File: src/rtl/multicycle_datapath.sv
// -----------------------------------------------------------------------------
// multicycle_datapath
//   Multi-cycle RV32I-subset core (add, sub, and, or, slt, addi, lw, sw, beq,
//   bne, jal). Each instruction walks FETCH -> DECODE -> EXEC [-> MEM] [-> WB]
//   through one shared ALU. Instruction and data memories are reached over
//   req/ack handshakes, so memories may take any number of cycles to answer.
//
// Parameters
//   ADDR_W   : PC / memory address width (8..32)
//   NREGS    : architectural registers (16 or 32)
//   RESET_PC : PC loaded by reset
//
// Ports
//   clk, rst                 : clock (rising edge), synchronous active-high reset
//   imem_req/addr/ack/rdata  : instruction fetch handshake
//   dmem_req/we/addr/wdata/ack/rdata : data load/store handshake
//   pc_out                   : current PC
//   halt                     : core stopped in TRAP (left only by rst)
//   cycle_cnt, instret_cnt   : performance counters, present only when the
//                              macro PERF_CNT_EN is defined
// -----------------------------------------------------------------------------
module multicycle_datapath #(
  parameter int                ADDR_W   = 32,
  parameter int                NREGS    = 32,
  parameter logic [ADDR_W-1:0] RESET_PC = {ADDR_W{1'b0}}
) (
  input  logic              clk,
  input  logic              rst,
  output logic              imem_req,
  output logic [ADDR_W-1:0] imem_addr,
  input  logic              imem_ack,
  input  logic [31:0]       imem_rdata,
  output logic              dmem_req,
  output logic              dmem_we,
  output logic [ADDR_W-1:0] dmem_addr,
  output logic [31:0]       dmem_wdata,
  input  logic              dmem_ack,
  input  logic [31:0]       dmem_rdata,
  output logic [ADDR_W-1:0] pc_out,
  output logic              halt
`ifdef PERF_CNT_EN
  ,
  output logic [31:0]       cycle_cnt,
  output logic [31:0]       instret_cnt
`endif
);

  localparam int                RIDX_W  = $clog2(NREGS);
  localparam logic [5:0]        NREGS_L = 6'(NREGS);
  localparam logic [ADDR_W-1:0] PC_STEP = ADDR_W'(3'd4);

  typedef enum logic [2:0] {
    S_IDLE   = 3'd0,
    S_FETCH  = 3'd1,
    S_DECODE = 3'd2,
    S_EXEC   = 3'd3,
    S_MEM    = 3'd4,
    S_WB     = 3'd5,
    S_TRAP   = 3'd6
  } state_t;

  typedef enum logic [3:0] {
    OP_ADD  = 4'd0,
    OP_SUB  = 4'd1,
    OP_AND  = 4'd2,
    OP_OR   = 4'd3,
    OP_SLT  = 4'd4,
    OP_ADDI = 4'd5,
    OP_LW   = 4'd6,
    OP_SW   = 4'd7,
    OP_BEQ  = 4'd8,
    OP_BNE  = 4'd9,
    OP_JAL  = 4'd10,
    OP_ILL  = 4'd11
  } op_t;

  // Register index must address an implemented register.
  function automatic logic idx_ok_f(input logic [4:0] idx);
    return ({1'b0, idx} < NREGS_L);
  endfunction

  // The single shared ALU; every non-R operation uses it as an adder.
  function automatic logic [31:0] alu_f(input op_t op, input logic [31:0] a, input logic [31:0] b);
    case (op)
      OP_SUB:  return a - b;
      OP_AND:  return a & b;
      OP_OR:   return a | b;
      OP_SLT:  return {31'd0, ($signed(a) < $signed(b))};
      default: return a + b;
    endcase
  endfunction

  state_t              r_state;
  op_t                 r_op;
  logic [ADDR_W-1:0]   r_pc;
  logic [31:0]         r_ir;
  logic [31:0]         r_a;
  logic [31:0]         r_b;
  logic [31:0]         r_imm;
  logic [31:0]         r_aluout;
  logic [31:0]         r_mdr;
  logic [31:0]         r_regs [NREGS];
  logic                r_imem_req;
  logic [ADDR_W-1:0]   r_imem_addr;
  logic                r_dmem_req;
  logic                r_dmem_we;
  logic [ADDR_W-1:0]   r_dmem_addr;
  logic [31:0]         r_dmem_wdata;
  logic                r_halt;

  logic [6:0]          w_opcode;
  logic [2:0]          w_funct3;
  logic [6:0]          w_funct7;
  logic [4:0]          w_rs1;
  logic [4:0]          w_rs2;
  logic [4:0]          w_rd;
  op_t                 w_dec_op;
  logic [31:0]         w_dec_imm;
  logic                w_use_rs1;
  logic                w_use_rs2;
  logic                w_use_rd;
  logic                w_dec_ok;
  logic [31:0]         w_rs1_val;
  logic [31:0]         w_rs2_val;
  logic [31:0]         w_alu_a;
  logic [31:0]         w_alu_b;
  logic [31:0]         w_alu_y;
  logic [31:0]         w_pc_ext;
  logic [ADDR_W-1:0]   w_pc_plus4;
  logic [31:0]         w_pc4_ext;
  logic                w_taken;
  logic                w_misaligned;
  logic [ADDR_W-1:0]   w_br_pc;
  logic [ADDR_W-1:0]   w_wb_pc;
  logic [31:0]         w_wb_data;

  assign w_opcode = r_ir[6:0];
  assign w_rd     = r_ir[11:7];
  assign w_funct3 = r_ir[14:12];
  assign w_rs1    = r_ir[19:15];
  assign w_rs2    = r_ir[24:20];
  assign w_funct7 = r_ir[31:25];

  // x0 is never written, but the explicit zero keeps reads independent of that.
  assign w_rs1_val = (w_rs1 == 5'd0) ? 32'd0 : r_regs[w_rs1[RIDX_W-1:0]];
  assign w_rs2_val = (w_rs2 == 5'd0) ? 32'd0 : r_regs[w_rs2[RIDX_W-1:0]];

  // Instruction decode: operation class, immediate and which register fields matter.
  always_comb begin
    w_dec_op  = OP_ILL;
    w_dec_imm = 32'd0;
    w_use_rs1 = 1'b0;
    w_use_rs2 = 1'b0;
    w_use_rd  = 1'b0;
    case (w_opcode)
      7'b0110011: begin
        w_use_rs1 = 1'b1;
        w_use_rs2 = 1'b1;
        w_use_rd  = 1'b1;
        if (w_funct7 == 7'b0000000) begin
          case (w_funct3)
            3'b000:  w_dec_op = OP_ADD;
            3'b111:  w_dec_op = OP_AND;
            3'b110:  w_dec_op = OP_OR;
            3'b010:  w_dec_op = OP_SLT;
            default: w_dec_op = OP_ILL;
          endcase
        end else if ((w_funct7 == 7'b0100000) && (w_funct3 == 3'b000)) begin
          w_dec_op = OP_SUB;
        end else begin
          w_dec_op = OP_ILL;
        end
      end
      7'b0010011: begin
        w_use_rs1 = 1'b1;
        w_use_rd  = 1'b1;
        w_dec_imm = {{20{r_ir[31]}}, r_ir[31:20]};
        w_dec_op  = (w_funct3 == 3'b000) ? OP_ADDI : OP_ILL;
      end
      7'b0000011: begin
        w_use_rs1 = 1'b1;
        w_use_rd  = 1'b1;
        w_dec_imm = {{20{r_ir[31]}}, r_ir[31:20]};
        w_dec_op  = (w_funct3 == 3'b010) ? OP_LW : OP_ILL;
      end
      7'b0100011: begin
        w_use_rs1 = 1'b1;
        w_use_rs2 = 1'b1;
        w_dec_imm = {{20{r_ir[31]}}, r_ir[31:25], r_ir[11:7]};
        w_dec_op  = (w_funct3 == 3'b010) ? OP_SW : OP_ILL;
      end
      7'b1100011: begin
        w_use_rs1 = 1'b1;
        w_use_rs2 = 1'b1;
        w_dec_imm = {{19{r_ir[31]}}, r_ir[31], r_ir[7], r_ir[30:25], r_ir[11:8], 1'b0};
        case (w_funct3)
          3'b000:  w_dec_op = OP_BEQ;
          3'b001:  w_dec_op = OP_BNE;
          default: w_dec_op = OP_ILL;
        endcase
      end
      7'b1101111: begin
        w_use_rd  = 1'b1;
        w_dec_imm = {{11{r_ir[31]}}, r_ir[31], r_ir[19:12], r_ir[20], r_ir[30:21], 1'b0};
        w_dec_op  = OP_JAL;
      end
      default: begin
        w_dec_op = OP_ILL;
      end
    endcase
  end

  assign w_dec_ok = (w_dec_op != OP_ILL)
                  && (!w_use_rs1 || idx_ok_f(w_rs1))
                  && (!w_use_rs2 || idx_ok_f(w_rs2))
                  && (!w_use_rd  || idx_ok_f(w_rd));

  assign w_pc_ext   = 32'(r_pc);
  assign w_pc_plus4 = r_pc + PC_STEP;
  assign w_pc4_ext  = 32'(w_pc_plus4);

  // ALU operand select: register pair for R-type, rs1+imm for addi/lw/sw,
  // PC+imm for branch and jump targets.
  always_comb begin
    w_alu_a = r_a;
    w_alu_b = r_b;
    case (r_op)
      OP_ADDI, OP_LW, OP_SW: begin
        w_alu_a = r_a;
        w_alu_b = r_imm;
      end
      OP_BEQ, OP_BNE, OP_JAL: begin
        w_alu_a = w_pc_ext;
        w_alu_b = r_imm;
      end
      default: begin
        w_alu_a = r_a;
        w_alu_b = r_b;
      end
    endcase
  end

  assign w_alu_y      = alu_f(r_op, w_alu_a, w_alu_b);
  assign w_taken      = (r_op == OP_BEQ) ? (r_a == r_b) : (r_a != r_b);
  assign w_misaligned = (w_alu_y[1:0] != 2'b00);
  assign w_br_pc      = w_taken ? w_alu_y[ADDR_W-1:0] : w_pc_plus4;
  assign w_wb_pc      = (r_op == OP_JAL) ? r_aluout[ADDR_W-1:0] : w_pc_plus4;

  // Writeback data source select.
  always_comb begin
    case (r_op)
      OP_LW:   w_wb_data = r_mdr;
      OP_JAL:  w_wb_data = w_pc4_ext;
      default: w_wb_data = r_aluout;
    endcase
  end

  // Control FSM with datapath registers and registered memory-interface outputs.
  always_ff @(posedge clk) begin
    if (rst) begin
      r_state      <= S_IDLE;
      r_op         <= OP_ILL;
      r_pc         <= RESET_PC;
      r_ir         <= 32'd0;
      r_a          <= 32'd0;
      r_b          <= 32'd0;
      r_imm        <= 32'd0;
      r_aluout     <= 32'd0;
      r_mdr        <= 32'd0;
      r_imem_req   <= 1'b0;
      r_imem_addr  <= {ADDR_W{1'b0}};
      r_dmem_req   <= 1'b0;
      r_dmem_we    <= 1'b0;
      r_dmem_addr  <= {ADDR_W{1'b0}};
      r_dmem_wdata <= 32'd0;
      r_halt       <= 1'b0;
    end else begin
      case (r_state)
        S_IDLE: begin
          r_imem_req  <= 1'b1;
          r_imem_addr <= r_pc;
          r_state     <= S_FETCH;
        end
        S_FETCH: begin
          // req is already high on entry, so a zero-wait ack is taken here.
          if (imem_ack && r_imem_req) begin
            r_ir       <= imem_rdata;
            r_imem_req <= 1'b0;
            r_state    <= S_DECODE;
          end
        end
        S_DECODE: begin
          r_a   <= w_rs1_val;
          r_b   <= w_rs2_val;
          r_imm <= w_dec_imm;
          r_op  <= w_dec_op;
          if (w_dec_ok) begin
            r_state <= S_EXEC;
          end else begin
            r_state <= S_TRAP;
            r_halt  <= 1'b1;
          end
        end
        S_EXEC: begin
          r_aluout <= w_alu_y;
          case (r_op)
            OP_BEQ, OP_BNE: begin
              r_pc        <= w_br_pc;
              r_imem_addr <= w_br_pc;
              r_imem_req  <= 1'b1;
              r_state     <= S_FETCH;
            end
            OP_LW, OP_SW: begin
              if (w_misaligned) begin
                r_state <= S_TRAP;
                r_halt  <= 1'b1;
              end else begin
                r_dmem_req   <= 1'b1;
                r_dmem_we    <= (r_op == OP_SW);
                r_dmem_addr  <= w_alu_y[ADDR_W-1:0];
                r_dmem_wdata <= (r_op == OP_SW) ? r_b : 32'd0;
                r_state      <= S_MEM;
              end
            end
            OP_ADD, OP_SUB, OP_AND, OP_OR, OP_SLT, OP_ADDI, OP_JAL: begin
              r_state <= S_WB;
            end
            default: begin
              r_state <= S_TRAP;
              r_halt  <= 1'b1;
            end
          endcase
        end
        S_MEM: begin
          if (dmem_ack && r_dmem_req) begin
            r_dmem_req <= 1'b0;
            r_dmem_we  <= 1'b0;
            if (r_op == OP_LW) begin
              r_mdr   <= dmem_rdata;
              r_state <= S_WB;
            end else begin
              r_pc        <= w_pc_plus4;
              r_imem_addr <= w_pc_plus4;
              r_imem_req  <= 1'b1;
              r_state     <= S_FETCH;
            end
          end
        end
        S_WB: begin
          r_pc        <= w_wb_pc;
          r_imem_addr <= w_wb_pc;
          r_imem_req  <= 1'b1;
          r_state     <= S_FETCH;
        end
        S_TRAP: begin
          r_imem_req <= 1'b0;
          r_dmem_req <= 1'b0;
          r_dmem_we  <= 1'b0;
          r_halt     <= 1'b1;
        end
        default: begin
          r_imem_req <= 1'b0;
          r_dmem_req <= 1'b0;
          r_dmem_we  <= 1'b0;
          r_halt     <= 1'b1;
          r_state    <= S_TRAP;
        end
      endcase
    end
  end

  // Register file: cleared by reset, written only in WB, x0 writes dropped.
  always_ff @(posedge clk) begin
    if (rst) begin
      for (int i = 0; i < NREGS; i++) begin
        r_regs[i] <= 32'd0;
      end
    end else if ((r_state == S_WB) && (w_rd != 5'd0)) begin
      r_regs[w_rd[RIDX_W-1:0]] <= w_wb_data;
    end
  end

`ifdef PERF_CNT_EN
  logic        w_retire;
  logic [31:0] r_cycle_cnt;
  logic [31:0] r_instret_cnt;

  // Retirement is the PC update that closes an instruction.
  assign w_retire = ((r_state == S_EXEC) && ((r_op == OP_BEQ) || (r_op == OP_BNE)))
                  || ((r_state == S_MEM) && dmem_ack && r_dmem_req && (r_op == OP_SW))
                  || (r_state == S_WB);

  // Free-running cycle and retired-instruction counters, wrapping naturally.
  always_ff @(posedge clk) begin
    if (rst) begin
      r_cycle_cnt   <= 32'd0;
      r_instret_cnt <= 32'd0;
    end else begin
      r_cycle_cnt   <= r_cycle_cnt + 32'd1;
      r_instret_cnt <= r_instret_cnt + {31'd0, w_retire};
    end
  end

  assign cycle_cnt   = r_cycle_cnt;
  assign instret_cnt = r_instret_cnt;
`endif

  assign imem_req   = r_imem_req;
  assign imem_addr  = r_imem_addr;
  assign dmem_req   = r_dmem_req;
  assign dmem_we    = r_dmem_we;
  assign dmem_addr  = r_dmem_addr;
  assign dmem_wdata = r_dmem_wdata;
  assign pc_out     = r_pc;
  assign halt       = r_halt;

endmodule

File: config.mk
export PLATFORM = ihp-sg13g2
export DESIGN_NAME = multicycle_datapath
export DESIGN_NICKNAME = d
export VERILOG_FILES = /design/src/rtl/multicycle_datapath.sv
export SDC_FILE = /design/constraint.sdc
export NUM_CORES = 2
export LEC_CHECK = 0
export BUFFER_PORTS_ARGS = -buffer_cell sg13g2_buf_2
export CAP_MARGIN = 20
export CORE_UTILIZATION = 43
export CTS_CLUSTER_DIAMETER = 80
export DETAILED_ROUTE_END_ITERATION = 10
export GPL_TIMING_DRIVEN = 0
export SETUP_SLACK_MARGIN = 0.4
export SYNTH_ARGS = -nofsm -noshare
export SYNTH_HDL_FRONTEND = slang
export SYNTH_SLANG_ARGS = --single-unit
export TNS_END_PERCENT = 1
File: constraint.sdc
create_clock -name clk -period 2.7 [get_ports clk]
set_input_delay 0 -clock clk [delete_from_list [all_inputs] [get_ports clk]]
set_output_delay 0 -clock clk [all_outputs]
set_load 0.1 [all_outputs]
After elaboration in Yosys (flattened, before gate mapping)
Memory sizes are Yosys's and may differ from the RTL's. A register that Yosys moved wholly into a read port is not among the register bits.
Cells that the tools add are included.
Word-level totals
  flip-flop bits (word level): 331
  bits in latches: 0
  RAM bits: 1024
  bits in read-only memories: 0
  output and inout port bits: 132
  logic and storage cells: 160
  memories: 1
Operators by class
  add/sub/neg operators: 3
  multipliers: 0
  divide/modulo/power cells: 0
  order comparisons: 1
  equal/unequal tests: 39
  shift-type cells: 0
  muxes and demuxes: 59
  bitwise gates (word level): 7
  reductions and logical operators: 34
Memories
  r_regs: depth 32, bits a word 32, rd ports 2, clocked after memory_dff 2, wr ports 32, line 102  | logic [31:0] r_regs [NREGS];
Operator list (count)
  32-bit one-hot mux with 4 select lines: 3
  32-bit 2-to-1 mux: 11
  32-bit one-hot mux with 3 select lines: 1
  32-bit one-hot mux with 2 select lines: 1
  32-bit by 3-bit adder with 32-bit output (second input constant): 1
  32-bit adder: 1
  32-bit bitwise AND: 1
  32-bit equality test: 1
  32-bit less-than comparator: 1
  32-bit != test: 1
  32-bit OR: 1
  32-bit OR reduction: 1
  32-bit subtractor: 1
  5-bit 2-to-1 mux: 5
  4-bit one-hot mux with 6 select lines: 1
  7-bit by 6-bit equality test with 1-bit output (second input constant): 3
  4-bit 2-to-1 mux: 5
  1-bit 2-to-1 mux: 18
  3-bit one-hot mux with 6 select lines: 1
  4-bit by 3-bit equality test with 1-bit output (second input constant): 4
  2-bit != test (second input constant): 8
  4-bit one-hot mux with 4 select lines: 1
  4-bit AND reduction: 4
  3-bit equality test (second input constant): 5
  other kinds (36): 63

Longest topological paths before layout
  word-level depth: 9
  mapped depth: 25
  gate-level depth less buffers: 14

Worst setup path after synthesis
OpenSTA, ideal clock, no wires.
  path kind: reg2reg
  start: register r_pc[5], in the netlist pc_out[5]
  end: memory r_regs[2][31]
  setup time: 126 ps
  data arrival time: 2749 ps
  data required time: 2574 ps
  slack: -174 ps
  stages on the path, launching flop included: 21
  path buffers: 7
  path through: dfrbpq_1 > buf_8 > and4_1 > buf_2 > and4_1 > buf_2 > and4_1 > buf_2 > nand4_1 > buf_2 > nor4_2 > nand2_2 > nor3_2 > nand3_1 > or2_1 > xor2_1 > nor2_1 > a221oi_1 > buf_4 > buf_8 > o21ai_1
RTL lines
  start, declared: line 95  | logic [ADDR_W-1:0] r_pc;
  start signal, assigned: line 308  | r_pc <= w_br_pc;
  start signal, assigned: line 342  | r_pc <= w_pc_plus4;
  start signal, assigned: line 350  | r_pc <= w_wb_pc;
  end, declared: line 102

Worst setup path after layout
  start: register r_pc[4], in the netlist pc_out[4]
  end: register r_pc[24], in the netlist pc_out[24]
On the way
  word-level cells in the longest chain between the ends: 6
Ends and longest elaborated chain
  32-bit 2-to-1 mux: line 227  | case (r_op)
  32-bit adder or 32-bit subtractor (tied branches): line 89, 85
  32-bit one-hot mux with 4 select lines: line 84  | case (op)
  32-bit 2-to-1 mux: line 246  | assign w_br_pc = w_taken ? w_alu_y[ADDR_W-1:0] : w_pc_plus4;
  32-bit 2-to-1 mux: line 306  | case (r_op)
  32-bit one-hot mux with 3 select lines *: line 278  | case (r_state)
Every way passes the cells marked *; elsewhere a longest branch is shown, timed or not. The select of a mux whose other input is x is not followed.
A chain may end at the register's enable or synchronous reset.

==> run metrics <==
status=finished with violations; failing checks=max-fanout violations, negative setup slack; HP Class=in -> reg; DR DRC count=0; register-to-register setup slack=-0.78 ns; main area contributors after synthesis=dfrbpq_1, mux4_1, o21ai_1; post-layout util=54.2%; synthesis-stage register bit count=1322; Final Critical Period=3.48 ns; most frequent CP cell=buf_1; Die Area=0.380 mm2; DRT iter0 DRCs=9906; hold_sp=dmem_rdata[13]; critical path class=reg -> reg; Setup Skew=0.0287 ns; Vias=81377; Pleak=10800 nW; Total GRT Usage=18.3%; number of routed nets with antenna violations=0; root buf cell=buf_16; compound-cell area share of the yosys netlist=13.7%; post-synthesis instance total=8137; Initial Util=43.3%; CTS sink cnt=1322; initial antenna violation count=5; Sw Share=23.8%; max-cap violation count=0; number of H-tree levels=5; final setup fails=1116; Final Slew Violations=0; Gate power share=18.7%; Area Overhead vs Synth=25.2%; vias in the first global route=74766; Rel. slew slack=69.5%; routability cong.=0.632; r2r startpoint=pc_out[4]; sequential share of the synthesized area=44.6%; Final WS setup=-0.777 ns; Pre-Repair DR Iteration Count=5; input/output buffers=198; power consumption=0.0580 W; # nets final=11009; final hold vios=0; P_int=0.0442 W; largest family of logic cells by synthesized area=multiplexers; first-pass GRT wire length=741000 um; Critical Path Sink Type=flop; largest net degree at the start of global routing=17; top-area cell type share of the netlist area=44.6%; syn_area_per_cell=17.9 um2; Cell Area, Synth=0.145 mm2; simple-gate share of the synthesized area=15.5%; final wirelength=562000 um; WL/cell=51.2 um; Clk network pwr share=33.9%; Seq pwr share=47.4%; Hold Slack=0.122 ns; power per standard cell area=319 mW/mm2; via density per instance=7.41; max incr delay on CP=0.22 ns; mux contribution to synthesized area=17.0%; Worst-Margin Slew=0.764 ns; HPWL after DPL=463000 um; total negative slack=-335.67 ns; grt total ovfl=0; Synth cell types=43; share of cells above drive strength 1=11.7%; num rows=153; top cell type by total area after synthesis=dfrbpq_1; number of tap instances=0; Inserted Clock Buffers=221; Req. time, crit path=3.01 ns; Final Cycle Share=129%; Setup crit start=pc_out[4]; CTS clock-pin slew for the worst setup and hold paths=0.03 ns; unrepaired setup endpoints after global routing=true; maximum VDD drop=25800 uV; Max FO, Critical Path=6; switching pwr=0.0138 W; arrival time worst endpoint=3.78 ns; Core Area=0.336 mm2; Die X-Extent=616 um; Die H=616 um; CTS tree=built; Max clock buf depth=4; f_max=0.288 GHz; xor/xnor share of the synthesized area=1.17%; crit path max-delay cell type=dfrbpq_2; crit path launch type=flop; max-fanout violation count=2; Syn. warnings=1; later-pin clock latency in the skew report=0.46 ns; # IOs=200
-- worst paths after layout --
kind / to / cells past startpoint
max: pc_out[24] / 32
min: r_mdr[13] / 4
min reg2reg: dmem_addr[0] / 1
max reg2reg: pc_out[24] / 32
-- per-layer routing --
metal | track usage, % | wire, um | vias to the layer above
Metal3 | 28.6 | 239000 | 6651
Metal4 | 5.92 | 83000 | 737
Metal1 | - | - | 35593
Metal5 | 1.53 | 16700 | -
Metal2 | 38.3 | 224000 | 38396
-- metrics by stage --
stage | std cells | worst slack, ns | cell area, um2
floorplan | 9458 | -0.00246 | 155000
global placement | 9656 | -1.07 | 157000
detailed placement | 10450 | -2.41 | 163000
CTS | 10939 | -0.651 | 179000
global route | 10970 | -0.928 | 182000
finish | 10976 | -0.777 | 182000
-- cell usage after synthesis, drive strengths merged --
| master | number |
|---|---|
| nand4 | 30 |
| and4 | 16 |
| and2 | 79 |
| mux4 | 559 |
| or4 | 7 |
| nand2b | 75 |
| o21ai | 1269 |
| mux2 | 185 |
| xor2 | 58 |
| nor3 | 119 |
| a21o | 74 |
| nand3 | 1174 |
| or3 | 32 |
| xnor2 | 59 |
| buf | 1213 |
| inv | 137 |
| a22oi | 189 |
| nor4 | 37 |
| or2 | 52 |
| dfrbpq | 1322 |
| nor2 | 400 |
| nand3b | 27 |
| nand2 | 438 |
| nor2b | 74 |
| a21oi | 349 |
| tiehi | 1 |
| a221oi | 144 |
| and3 | 18 |
-- area by class of cell --
cell class                      count  area (um2)
Clock inverter                     11        70.8
Timing Repair Buffer             1260       14000
Fill cell                       17968      154000
Antenna cell                        6        32.7
Sequential cell                  1322       64800
Tie cell                         1322        9590
Buffer                           1213       12500
Inverter                          137         777
Clock buffer                      241       10900
Multi-Input combinational cell   5464       69300
-- power by group through the flow --
stage | clock [W] | sequential (W) | combinational, W
floorplan | 0 | 0.0287 | 0.00484
global placement | 0 | 0.0277 | 0.00885
detailed placement | 0 | 0.0277 | 0.00950
CTS | 0.0194 | 0.0275 | 0.0101
global route | 0.0202 | 0.0276 | 0.0111
finish | 0.0197 | 0.0275 | 0.0108
-- layout by cell type (no fill, tap or decap), types with 35 or more instances in the layout --
cell type / n
buf_1: 1523
tiehi: 1322
dfrbpq_1: 1308
o21ai_1: 1269
nand3_1: 1174
mux4_1: 559
buf_2: 446
nand2_1: 416
nor2_1: 380
a21oi_1: 314
buf_16: 309
buf_8: 202
a22oi_1: 189
mux2_1: 177
buf_4: 155
a221oi_1: 144
inv_1: 137
nor3_1: 91
dlygate4sd3_1: 79
and2_1: 77
nand2b_1: 71
a21o_1: 71
nor2b_1: 70
xnor2_1: 59
xor2_1: 58
or2_1: 52
a21oi_2: 35
-- sequential cells by signal (all words and copies together) (netlist names), named ones only --
register / count
r_a: 32
r_imm: 21
r_aluout: 32
pc_out: 32
halt: 1
r_mdr: 32
r_state: 3
imem_addr: 32
r_regs: 992
dmem_addr: 32
imem_req: 1
dmem_we: 1
r_ir: 32
r_b: 32
dmem_req: 1
r_op: 4
dmem_wdata: 32
-- logic make-up after synthesis --
kind of cell / Yosys count
other: 1
muxes: 744
and+or+nand+nor: 2578
AOI/OAI and AO/OA: 2025
xor gates and xnor gates: 117
buffers and inverters: 1350
DFF: 1322
-- what timing repair did --
action                     in CTS  in global routing
pin swaps                     121                132
hold buffers                   77                  2
setup buffers                 160                 29
resized for setup             555                401
hold endpoints to repair       85                  2
setup endpoints to repair    1255               1266
-- critical path, delay by kind of cell (launching register included) --
kind / cells / cell delay, ns
buffers and inverters: 19 / 1.51
XOR/XNOR: 1 / 0.19
AND/OR/NAND/NOR: 10 / 1.18
AO/OA/AOI/OAI: 2 / 0.20
flip-flops: 1 / 0.22
No activity file was read; power rests on OpenSTA's default activity.
